## config.mk

```make
export PLATFORM = asap7
export DESIGN_NAME = axil_reg_slave
export DESIGN_NICKNAME = d
export VERILOG_FILES = /design/src/rtl/axil_reg_slave.sv
export SDC_FILE = /design/constraint.sdc
export NUM_CORES = 1
export LEC_CHECK = 0
export ABC_AREA = 1
export BUFFER_PORTS_ARGS = -buffer_cell BUFx2_ASAP7_75t_R
export CAP_MARGIN = 20
export CORE_ASPECT_RATIO = 0.5
export CORE_UTILIZATION = 55
export CORNER = BC
export DETAILED_ROUTE_END_ITERATION = 8
export PLACE_DENSITY = 0.81
export SLEW_MARGIN = 20
export SYNTH_ARGS = -nofsm -noshare
export SYNTH_HDL_FRONTEND = slang
export SYNTH_SLANG_ARGS = --single-unit
```

## constraint.sdc

```tcl
# times in ps, capacitances in fF
create_clock -name clk_i -period 370 [get_ports clk_i]
set_input_delay 74 -clock clk_i [delete_from_list [all_inputs] [get_ports clk_i]]
set_output_delay 74 -clock clk_i [all_outputs]
set_load 0.5 [all_outputs]
```

## src/rtl/axil_reg_slave.sv

```systemverilog
// axil_reg_slave: AXI4-Lite register bank for HDMI timing/pattern control.
// AW and W are accepted independently and committed once both are present.
module axil_reg_slave #(
    parameter int W    = 32,
    parameter int A    = 4,
    parameter int NREG = 3
) (
    input  logic              clk_i,
    input  logic              rst_n_i,
    input  logic [A-1:0]      s_axi_awaddr,
    input  logic              s_axi_awvalid,
    output logic              s_axi_awready,
    input  logic [W-1:0]      s_axi_wdata,
    input  logic [W/8-1:0]    s_axi_wstrb,
    input  logic              s_axi_wvalid,
    output logic              s_axi_wready,
    output logic [1:0]        s_axi_bresp,
    output logic              s_axi_bvalid,
    input  logic              s_axi_bready,
    input  logic [A-1:0]      s_axi_araddr,
    input  logic              s_axi_arvalid,
    output logic              s_axi_arready,
    output logic [W-1:0]      s_axi_rdata,
    output logic [1:0]        s_axi_rresp,
    output logic              s_axi_rvalid,
    input  logic              s_axi_rready,
    output logic [NREG*W-1:0] reg_o,
    output logic [NREG-1:0]   wr_stb_o
);
    localparam int NB = W / 8;
    logic            aw_held, w_held;
    logic [A-1:0]    aw_addr;
    logic [W-1:0]    w_data;
    logic [NB-1:0]   w_strb;
    logic [W-1:0]    regs [NREG];
    logic            aw_hs, w_hs, ar_hs, commit, wr_ok, rd_ok;
    logic [A-1:0]    c_addr;
    logic [W-1:0]    c_data, rd_val;
    logic [NB-1:0]   c_strb;
    logic [A-3:0]    c_idx, r_idx;
    assign s_axi_awready = !aw_held && !s_axi_bvalid;
    assign s_axi_wready  = !w_held && !s_axi_bvalid;
    assign s_axi_arready = !s_axi_rvalid;
    assign aw_hs  = s_axi_awvalid && s_axi_awready;
    assign w_hs   = s_axi_wvalid && s_axi_wready;
    assign ar_hs  = s_axi_arvalid && s_axi_arready;
    assign commit = (aw_held || aw_hs) && (w_held || w_hs);
    // a fresh handshake takes priority over a held copy; only one side can be held at a time
    assign c_addr = aw_hs ? s_axi_awaddr : aw_addr;
    assign c_data = w_hs ? s_axi_wdata : w_data;
    assign c_strb = w_hs ? s_axi_wstrb : w_strb;
    assign c_idx  = c_addr[A-1:2];
    assign r_idx  = s_axi_araddr[A-1:2];
    assign wr_ok  = int'(c_idx) < NREG;
    assign rd_ok  = int'(r_idx) < NREG;
    always_comb begin
        rd_val = '0;
        for (int i = 0; i < NREG; i++)
            if (int'(r_idx) == i) rd_val = regs[i];
    end
    for (genvar i = 0; i < NREG; i++) begin : g_out
        assign reg_o[i*W +: W] = regs[i];
    end
    always_ff @(posedge clk_i) begin
        if (!rst_n_i) begin
            for (int i = 0; i < NREG; i++) regs[i] <= '0;
            wr_stb_o     <= '0;
            aw_held      <= 1'b0;
            w_held       <= 1'b0;
            aw_addr      <= '0;
            w_data       <= '0;
            w_strb       <= '0;
            s_axi_bvalid <= 1'b0;
            s_axi_bresp  <= 2'b00;
            s_axi_rvalid <= 1'b0;
            s_axi_rdata  <= '0;
            s_axi_rresp  <= 2'b00;
        end else begin
            wr_stb_o <= '0;
            if (s_axi_bvalid && s_axi_bready) s_axi_bvalid <= 1'b0;
            if (commit) begin
                aw_held      <= 1'b0;
                w_held       <= 1'b0;
                s_axi_bvalid <= 1'b1;
                s_axi_bresp  <= wr_ok ? 2'b00 : 2'b10;
                for (int i = 0; i < NREG; i++) begin
                    if (wr_ok && int'(c_idx) == i) begin
                        wr_stb_o[i] <= 1'b1;
                        for (int b = 0; b < NB; b++)
                            if (c_strb[b]) regs[i][8*b +: 8] <= c_data[8*b +: 8];
                    end
                end
            end else begin
                if (aw_hs) begin
                    aw_held <= 1'b1;
                    aw_addr <= s_axi_awaddr;
                end
                if (w_hs) begin
                    w_held <= 1'b1;
                    w_data <= s_axi_wdata;
                    w_strb <= s_axi_wstrb;
                end
            end
            if (s_axi_rvalid && s_axi_rready) s_axi_rvalid <= 1'b0;
            if (ar_hs) begin
                s_axi_rvalid <= 1'b1;
                s_axi_rdata  <= rd_ok ? rd_val : '0;
                s_axi_rresp  <= rd_ok ? 2'b00 : 2'b10;
            end
        end
    end
endmodule
```

==> impl_metrics.ini, run 1 <==
[status]
status = finished clean

[floorplan]
die-height_um = 12.44
initial_core_util_pct = 56.15
rows = 38
die_area_sq_um = 284.4
design.core.area_sq_um = 213.3
design.portCount = 191
floorplan.die.width_um = 22.87

[yosys]
yosys-top-cells-area = DFFHQNx1_ASAP7_75t_R, AO22x1_ASAP7_75t_R, OAI21x1_ASAP7_75t_R
synth_warnings = 1
largest_family_of_logic_cells_by_synthesized_area = compound AO/OA/AOI/OAI gates
syn_area_sq_um = 119.8
synth.top_cell.area_share_pct = 42.60
synth.lib_cells_used.distinct = 26
post_synth_xor_area_fraction_pct = 0
synth_compound_area_share_pct = 33.35
synth.yosys.seq_area_share_pct = 42.60
ys_ff_latch = 175
synth_cells = 941
yosysTopAreaCell = DFFHQNx1_ASAP7_75t_R
post_synth_fa_ha_maj_area_fraction_pct = 0
synth-simple-area-share_pct = 12.89
synthesis.area_per_instance_sq_um = 0.1273

[cts]
tritoncts_num_sinks = 175
postCtsResizedCells = 0
clkTransAtPathRegs_ps = 12
cts_inserted_buffers = 17
clock_latency_late_sink_ps = 63
cts.path.max_buffers = 2
clock-root-buffer = BUFx4_ASAP7_75t_R
htreeDepth = 4
number_of_buffers_inserted_for_hold_repair_after_clock_tree_synthesis = 0
clock_tree_from_tritoncts = built
cts.repair_timing.setup_buffer_count = 0

[global_routing]
pin_count_of_the_biggest_net_entering_global_routing = 48
grt_first_pass_wirelength_mm = 4.113
global_route.usage.total_pct = 11.46
first_global_vias = 8315
globalRouteOverflowTotal = 0

[layout]
seqCellArea_sq_um = 51.03
area_growth_pct = 14.53
area_of_the_multi_input_gates_sq_um = 55.39
drive_gt1_share_pct = 30.76
post-route-util_pct = 64.31
insertedDiodeCount = 0
fin_nets = 1153
fin_cells = 1191
stdcell_area_sq_um = 137.2
most-common-layout-cells = INVx1_ASAP7_75t_R, BUFx2_ASAP7_75t_R, DFFHQNx1_ASAP7_75t_R, NOR2x1_ASAP7_75t_R, OAI21x1_ASAP7_75t_R
most_common_library_cell_in_the_layout_ignoring_fill_and_taps = INVx1_ASAP7_75t_R
final.fill_count = 1088

[detailed_routing]
wl_m2_mm = 1.070
m4_length_um = 221
routed_wirelength_mm = 2.622
drt_drc_violations_left = 0
route.detailed.wl_per_inst_um = 2.202
route.m3.wl_mm = 1.218
vias = 8532
drt-pass1-iter-count = 4
per_cell_via_count_in_the_routed_design = 7.164
ant_nets = 0
maxUsedRoutingLayer = M6
drt-initial-drc-count = 133

[placement]
final_replace_weighted_congestion = 0.5548
detailedPlacementHpwl_mm = 1.886
postPlaceCellArea_sq_um = 131.8
numPlacedInstances = 1159
buffer_ports.inserted = 184

[worst_setup_path]
worstPathArrival_ps = 357
critical_path.endpoint_type = flop
worst_r2r_startpoint = s_axi_bvalid
critPathMaxFanout = 28
worst-endpoint-required_ps = 419
end_of_the_worst_register_to_register_path = regs[1][7]
setup.worst_path.start = s_axi_bvalid
r2r.worst_path.cells = 7
timing.critical_path.to = regs[1][7]
criticalPathCategory = reg -> reg
startpoint_type = flop
worst_setup_slack_for_register_to_register_paths_ps = 62

[power]
total_power_mw = 1.860
cellLeakagePower_nw = 78.65
worst_ir_drop_vdd_v = 0.005921
cellPowerDensity_nw_per_um2 = 13560

[timing]
timing.final.setup_violations = 0
rsz0062_at_grt = no
achievable-frequency_mhz = 3243
min_period_over_period_pct = 83.35
slew_headroom_pct = 48.39
finalHoldViolations = 0
skew_ps = 4.048
timing.final.max_slew_violations = 0
fin_tns_setup_ps = 0
worst-slew-pin-transition_ps = 165.1
min_period_ps = 308.4

[min_path]
hp-class = in -> reg

[run]
maxCapViolCount = 0
report_power, final:
group,switching (mW),internal (mW),total (mW)
registers,0.0214,0.792,0.814
logic,0.237,0.164,0.401
clock network,0.275,0.369,0.645
cell families after synthesis:
logic type | count (synthesis)
AOI/OAI and AO/OA | 359
buffers and inverters | 247
DFF | 175
and+or+nand+nor | 159
other | 1
per-stage QoR:
| stage | setup slack [ps] | hold WS (ps) |
|---|---|---|
| 2_1_floorplan | 139.8 | 34.09 |
| 3_3_place_gp | 64.66 | 34.89 |
| 3_5_place_dp | 59.98 | 35.09 |
| 4_1_cts | 64.99 | 25.54 |
| 5_1_grt | 51.88 | 24.21 |
| 6_report | 61.61 | 28.53 |
flip-flops by register name, summed over array words and instances, names as in the netlist:
| name | cells |
|---|---|
| s_axi_rdata | 32 |
| aw_held | 1 |
| regs | 96 |
| w_held | 1 |
| s_axi_rresp | 1 |
| aw_addr | 2 |
| w_strb | 4 |
| w_data | 32 |
| s_axi_bresp | 1 |
| wr_stb_o | 3 |
| s_axi_rvalid | 1 |
| s_axi_bvalid | 1 |
cell type report:
cell class                 count  share of cell area (%)
clock inverter                 5                  0.3401
tie                            2                 0.06377
inverter                     193                   6.217
tap                           76                   1.615
clock buffer                  27                   3.582
multi-input combinational    518                   40.38
sequential                   175                   37.20
timing repair buffer         195                   10.61
cell usage after synthesis:
cell / instances
BUFx6f_ASAP7_75t_R: 9
AO21x1_ASAP7_75t_R: 67
NAND2x2_ASAP7_75t_R: 5
AOI21x1_ASAP7_75t_R: 75
AO32x1_ASAP7_75t_R: 1
NOR2x1_ASAP7_75t_R: 80
NAND3x1_ASAP7_75t_R: 9
NOR3x2_ASAP7_75t_R: 1
BUFx4f_ASAP7_75t_R: 2
AO22x1_ASAP7_75t_R: 70
BUFx2_ASAP7_75t_R: 36
NAND3x2_ASAP7_75t_R: 1
AND3x1_ASAP7_75t_R: 1
INVx1_ASAP7_75t_R: 190
TIELOx1_ASAP7_75t_R: 1
OAI21x1_ASAP7_75t_R: 77
NAND2x1_ASAP7_75t_R: 25
INVx3_ASAP7_75t_R: 1
OA21x2_ASAP7_75t_R: 68
BUFx3_ASAP7_75t_R: 7
INVx4_ASAP7_75t_R: 1
DFFHQNx1_ASAP7_75t_R: 175
NOR2x2_ASAP7_75t_R: 3
AND2x2_ASAP7_75t_R: 34
INVx2_ASAP7_75t_R: 1
OA211x2_ASAP7_75t_R: 1
how the worst min path moves through the flow:
stage / from / end / slack (ps) / cells past startpoint
floorplan: regs[2][10] / regs[2][10] / 34 / 1
global placement: regs[2][12] / regs[2][12] / 35 / 1
detailed placement: regs[2][16] / regs[2][16] / 35 / 1
CTS: s_axi_bready / s_axi_bvalid / 26 / 3
global route: s_axi_bready / s_axi_bvalid / 24 / 3
finish: s_axi_bready / s_axi_bvalid / 29 / 3
critical path: stages, from the launching register on:
cell	delay, ps
DFFHQNx1_ASAP7_75t_R	70
AOI21x1_ASAP7_75t_R	28
NOR3x2_ASAP7_75t_R	45
NAND2x1_ASAP7_75t_R	26
AOI21x1_ASAP7_75t_R	50
BUFx6f_ASAP7_75t_R	28
OAI21x1_ASAP7_75t_R	17
AOI21x1_ASAP7_75t_R	12
layer usage:
metal,vias up,global-route usage (%)
M2,4539,26.61
M7,-,0
M6,0,0
M5,2,3.477
M1,3348,-
M3,501,22.49
M4,142,3.512
Note: power is estimated with default switching activity, not from simulation.
==> inputs of run 2 (changes only) <==
--- a/config.mk
+++ b/config.mk
@@ -5,14 +5,14 @@
 export SDC_FILE = /design/constraint.sdc
 export NUM_CORES = 1
 export LEC_CHECK = 0
-export ABC_AREA = 1
+export ABC_AREA = 0
 export BUFFER_PORTS_ARGS = -buffer_cell BUFx2_ASAP7_75t_R
 export CAP_MARGIN = 20
 export CORE_ASPECT_RATIO = 0.5
 export CORE_UTILIZATION = 55
 export CORNER = BC
 export DETAILED_ROUTE_END_ITERATION = 8
-export PLACE_DENSITY = 0.81
+export PLACE_DENSITY = 0.8
 export SLEW_MARGIN = 20
 export SYNTH_ARGS = -nofsm -noshare
 export SYNTH_HDL_FRONTEND = slang
==> constraint.sdc (replaced) <==
# times in ps, capacitances in fF
create_clock -name clk_i -period 300 [get_ports clk_i]
set_input_delay 60 -clock clk_i [delete_from_list [all_inputs] [get_ports clk_i]]
set_output_delay 60 -clock clk_i [all_outputs]
set_load 0.5 [all_outputs]
==> impl_metrics.ini, run 2 <==
[status]
status = finished clean

[timing]
slack_of_the_critical_path_ps = 10.46
fin_tns_setup_ps = 0
worst-slew-pin-transition_ps = 205.7
finalHoldViolations = 0
rsz0062_at_grt = no
timing.final.setup_violations = 0
skew_ps = 6.301
min_period_over_period_pct = 96.51
min_period_ps = 289.5
timing.final.max_slew_violations = 0
slew_headroom_pct = 35.71
achievable-frequency_mhz = 3454

[floorplan]
floorplan.die.width_um = 23.56
rows = 39
design.core.area_sq_um = 226.3
initial_core_util_pct = 56.47
die_area_sq_um = 301.0
die-height_um = 12.78
design.portCount = 191

[detailed_routing]
vias = 9437
ant_nets = 0
drt-pass1-iter-count = 4
drt_drc_violations_left = 0
drt-initial-drc-count = 160
routed_wirelength_mm = 2.965
per_cell_via_count_in_the_routed_design = 7.930
route.detailed.wl_per_inst_um = 2.492

[yosys]
proportion_of_register_bits_with_asynchronous_set_or_reset_after_synthesis_pct = 0
synth.yosys.seq_area_share_pct = 39.93
synth_warnings = 1
synth.top_cell.area_share_pct = 39.93
dominantRegCellSynth = DFFHQNx1_ASAP7_75t_R
yosysTopAreaCell = DFFHQNx1_ASAP7_75t_R
synthMostInstantiatedCell = INVx1_ASAP7_75t_R
synth_cells = 955
most_numerous_cell_types_in_the_synthesized_netlist = INVx1_ASAP7_75t_R, DFFHQNx1_ASAP7_75t_R, AND3x1_ASAP7_75t_R
synth.lib_cells_used.distinct = 33
synthesis.area_per_instance_sq_um = 0.1338
syn_area_sq_um = 127.8
ys_ff_latch = 175
yosys-top-cells-area = DFFHQNx1_ASAP7_75t_R, AO31x2_ASAP7_75t_R, AND3x1_ASAP7_75t_R

[power]
worst_ir_drop_vdd_v = 0.007389
cellPowerDensity_nw_per_um2 = 18830
p_sw_mw = 0.7420
cellLeakagePower_nw = 94.60
p_clk_share_pct = 43.9
seq_power_share_pct = 37.0
power.combinational.fraction_pct = 19.1
cell_internal_pwr_mw = 2.031
sw_frac_of_total_pct = 26.76
total_power_mw = 2.773

[layout]
seqCellArea_sq_um = 51.04
drive_gt1_share_pct = 41.10
layout_top_registers = regs (96), s_axi_rdata (32), w_data (32)
area_of_the_multi_input_gates_sq_um = 62.01
final.fill_count = 1071
max_flop_register = regs
most_common_library_cell_in_the_layout_ignoring_fill_and_taps = BUFx2_ASAP7_75t_R
largest_reg_flops = 96
insertedDiodeCount = 0
fin_nets = 1150
area_growth_pct = 15.21
most-common-layout-cells = BUFx2_ASAP7_75t_R, INVx1_ASAP7_75t_R, DFFHQNx1_ASAP7_75t_R, AND3x1_ASAP7_75t_R, AO21x1_ASAP7_75t_R

[global_routing]
global_route.usage.total_pct = 11.78
grtUsagem4_pct = 4.188
pin_count_of_the_biggest_net_entering_global_routing = 141
grtUsagem2_pct = 28.66
grt_first_pass_wirelength_mm = 4.464
globalRouteOverflowTotal = 0
top_usage_layer = M2
gr-usage-m3_pct = 21.94
first_global_vias = 8409

[placement]
buffer_ports.inserted = 184
detailedPlacementHpwl_mm = 2.193
place_ws_ps = 10.15
final_replace_weighted_congestion = 0.5741

[cts]
cts.repair_timing.setup_buffer_count = 0
tritoncts_num_sinks = 175
htreeDepth = 4
clkTransAtPathRegs_ps = 11
clock_latency_late_sink_ps = 61
clock_tree_from_tritoncts = built
clock-root-buffer = BUFx8_ASAP7_75t_R
cts_inserted_buffers = 17
cts.path.max_buffers = 2

[worst_setup_path]
worst_setup_slack_for_register_to_register_paths_ps = 10
end_of_the_worst_register_to_register_path = regs[1][12]
worst-endpoint-required_ps = 348
critPathMaxFanout = 16
criticalPathCategory = reg -> reg
critical_path.endpoint_type = flop
worst_r2r_startpoint = aw_held
setup.worst_path.start = aw_held
timing.critical_path.to = regs[1][12]
startpoint_type = flop
worstPathArrival_ps = 338
r2r.worst_path.cells = 5

[min_path]
hp-class = in -> reg

[run]
maxCapViolCount = 0
-- run 2: repair_timing --
action                     CTS  global route
hold buffers                 0             0
setup endpoints to repair    0            39
gates resized for setup      0             1
-- run 2: worst max-delay path, stage by stage, from the launching register on --
cell	delay (ps)
DFFHQNx1_ASAP7_75t_R	61
NAND3x2_ASAP7_75t_R	21
AO221x1_ASAP7_75t_R	61
OR4x1_ASAP7_75t_R	63
NAND2x2_ASAP7_75t_R	35
AO31x2_ASAP7_75t_R	24
-- run 2: area by class of cell --
class	instances	area share [%]
multi-input cells	524	42.11
flip-flops and latches	175	34.67
repair buffers	201	10.29
clock buffers	27	5.723
inverters	178	5.288
well taps	78	1.545
clock inverters	5	0.3169
tie cells	2	0.05941
-- run 2: worst min-delay path by stage --
stage,from,endpoint,slack [ps],cells past startpoint
after floorplan,w_strb[0],w_strb[0],34,1
after global placement,w_strb[0],w_strb[0],35,1
after detailed placement,w_strb[0],w_strb[0],36,1
after CTS,s_axi_bready,s_axi_bvalid,13,3
after global routing,s_axi_bready,s_axi_bvalid,15,3
final,s_axi_bready,s_axi_bvalid,17,3
-- run 2: logic make-up after synthesis --
logic type	synth area share (%)
AND/OR/NAND/NOR	15.30
other	0.03422
AO/OA/AOI/OAI	33.21
flip-flops	39.93
buffers and inverters	11.53
-- run 2: layer usage --
layer,wire [um],up-vias,part of all wire (%)
M7,0,-,0
M6,0,0,0
M5,110,0,3.7
M4,371,169,13
M3,1333,733,45
M2,1151,5024,39
M1,-,3511,-
-- run 2: power by group through the flow --
stage          Clock, mW  Sequential (mW)  Combinational, mW
2_1_floorplan          0             1.04              0.444
3_3_place_gp           0             1.05              0.516
3_5_place_dp           0             1.05              0.522
4_1_cts             1.22             1.03              0.525
5_1_grt             1.25             1.03              0.549
6_report            1.22             1.03              0.529
-- run 2: through the flow --
stage                     hold slack [ps]  instance area, sq um  utilization (%)  std cells
after CTS                           13.22                 147.2            65.06       1190
after floorplan                     34.28                 127.9                -        956
after global placement              35.41                 138.3            61.13       1158
after global routing                14.78                 147.2            65.06       1190
final                               17.38                 147.2            65.06       1190
after detailed placement            35.91                 138.3            61.13       1158
==> inputs of run 3 (changes only) <==
--- a/config.mk
+++ b/config.mk
@@ -6,7 +6,7 @@
 export NUM_CORES = 1
 export LEC_CHECK = 0
 export ABC_AREA = 0
-export BUFFER_PORTS_ARGS = -buffer_cell BUFx2_ASAP7_75t_R
+export BUFFER_PORTS_ARGS = -buffer_cell BUFx3_ASAP7_75t_R
 export CAP_MARGIN = 20
 export CORE_ASPECT_RATIO = 0.5
 export CORE_UTILIZATION = 55
==> impl_metrics.ini, run 3 (synthesis gave the netlist of run 2 again) <==
[run]
maxCapViolCount = 0

[worst_setup_path]
criticalPathCategory = reg -> reg
worst-endpoint-required_ps = 348
worstPathArrival_ps = 336
worst_path_max_delay_cell = DFFHQNx1_ASAP7_75t_R
list_of_cells_traversed_by_the_critical_path = NAND3x1, BUFx6f, AOI21x1, OR4x1, NAND2x2, AO31x2
critPathMaxFanout = 41
startpoint_type = flop
critical_path.n_buffers_inverters = 1
critical_path.endpoint_type = flop
cpLargestDelayFamily = simple AND/OR/NAND/NOR gates
cp_slowest_stage_delay_ps = 69

[power]
p_clk_share_pct = 41.2
power.combinational.fraction_pct = 20.4
p_sw_mw = 0.7665
seq_power_share_pct = 38.4
cellLeakagePower_nw = 98.58
sw_frac_of_total_pct = 28.68
cell_internal_pwr_mw = 1.906
cellPowerDensity_nw_per_um2 = 17960
worst_ir_drop_vdd_v = 0.007269

[detailed_routing]
routed_wirelength_mm = 2.977
route.detailed.wl_per_inst_um = 2.510
wl_m2_mm = 1.148
drt-initial-drc-count = 267
ant_nets = 0
vias = 9529
drt-pass1-iter-count = 4
per_cell_via_count_in_the_routed_design = 8.035
m4_length_um = 373
drt_drc_violations_left = 0
route.m3.wl_mm = 1.331

[cts]
clock_tree_from_tritoncts = built
clock-root-buffer = BUFx8_ASAP7_75t_R
clkTransAtPathRegs_ps = 12
cts_inserted_buffers = 17
tritoncts_num_sinks = 175
cts.path.max_buffers = 2
htreeDepth = 4
clock_latency_late_sink_ps = 63
cts.repair_timing.setup_buffer_count = 0

[global_routing]
pin_count_of_the_biggest_net_entering_global_routing = 96
global_route.usage.total_pct = 11.78
grt_first_pass_wirelength_mm = 4.468
globalRouteOverflowTotal = 0
first_global_vias = 8434

[layout]
largest_reg_flops = 96
area_growth_pct = 16.44
final.fill_count = 1071
fin_nets = 1146
most_common_library_cell_in_the_layout_ignoring_fill_and_taps = BUFx3_ASAP7_75t_R
layout_top_registers = regs (96), s_axi_rdata (32), w_data (32)
stdcell_area_sq_um = 148.8
insertedDiodeCount = 0
most-common-layout-cells = BUFx3_ASAP7_75t_R, INVx1_ASAP7_75t_R, DFFHQNx1_ASAP7_75t_R, AND3x1_ASAP7_75t_R, AO21x1_ASAP7_75t_R
max_flop_register = regs
drive_gt1_share_pct = 40.88

[floorplan]
die_area_sq_um = 301.0
die-height_um = 12.78
design.portCount = 191
design.core.area_sq_um = 226.3
floorplan.die.width_um = 23.56
initial_core_util_pct = 56.47
rows = 39

[timing]
timing.final.max_slew_violations = 0
min_period_over_period_pct = 95.78
fin_tns_setup_ps = 0
worst_hold_slack_ps = 12.21
achievable-frequency_mhz = 3480
finalHoldViolations = 0
skew_ps = 8.444
min_period_ps = 287.3
worst-slew-pin-transition_ps = 151.4
timing.final.setup_violations = 0
rsz0062_at_grt = no
slew_headroom_pct = 52.70

[placement]
postPlaceCellArea_sq_um = 140.7
final_replace_weighted_congestion = 0.5735
buffer_ports.inserted = 184
detailedPlacementHpwl_mm = 2.208

[min_path]
hp-class = in -> reg

[status]
status = finished clean
==> run 3: cell types whose count changed in the layout (fill, tap and decap cells not counted), sizes merged <==
cell and delta:
BUF -9, INV +4, CKINVDC +1
==> run 3: worst min-delay path: stages <==
cell and delay [ps]:
BUFx3_ASAP7_75t_R 9, OR3x1_ASAP7_75t_R 11, NAND2x1_ASAP7_75t_R 6
==> run 3: path summary, 6_finish.rpt <==
check	from	end	slack [ps]	depth (start not counted)
setup / recovery	s_axi_bvalid	regs[1][12]	13	6
hold / removal	s_axi_bready	s_axi_bvalid	12	3
setup reg to reg	s_axi_bvalid	regs[1][12]	13	6
hold reg to reg	w_strb[0]	w_strb[0]	37	1
==> run 3: metrics by stage <==
step           instances  worst slack (ps)  total power [mW]  util [%]
3_5_place_dp        1154             1.750             1.592     62.18
5_1_grt             1186             10.74             2.724     65.76
3_3_place_gp        1154             5.827             1.585     62.18
4_1_cts             1186             8.559             2.669     65.75
6_report            1186             12.67             2.673     65.76
2_1_floorplan        956             62.66             1.486         -
==> run 3: layout make-up <==
class / instances / area (sq um) / area share [%]
multi-input combinational: 524 / 62.02 / 41.68
timing repair buffer: 197 / 17.53 / 11.78
sequential: 175 / 51.03 / 34.29
tie: 2 / 0.08748 / 0.05878
clock buffer: 22 / 6.853 / 4.605
tap: 78 / 2.274 / 1.528
inverter: 178 / 7.786 / 5.232
clock inverter: 10 / 1.239 / 0.8328
==> run 3: timing repair <==
item,4_1_cts,5_1_grt
hold buffers,0,0
endpoints found under the setup margin,0,32
gates resized for setup,0,1
==> run 3: per-layer routing <==
| metal | global-route usage, % | vias up | part of all wire [%] |
|---|---|---|---|
| M5 | 3.509 | 2 | 4.1 |
| M3 | 21.63 | 784 | 45 |
| M4 | 3.959 | 165 | 13 |
| M6 | 0 | 0 | 0 |
| M1 | - | 3505 | - |
| M7 | 0 | - | 0 |
| M2 | 28.86 | 5073 | 39 |
==> run 3: power groups by stage <==
stage                     logic [mW]  registers [mW]  clock network [mW]
after floorplan                0.444            1.04                   0
after global placement         0.533            1.05                   0
after detailed placement       0.540            1.05                   0
after CTS                      0.542            1.03                1.10
after global routing           0.566            1.03                1.13
final                          0.546            1.03                1.10
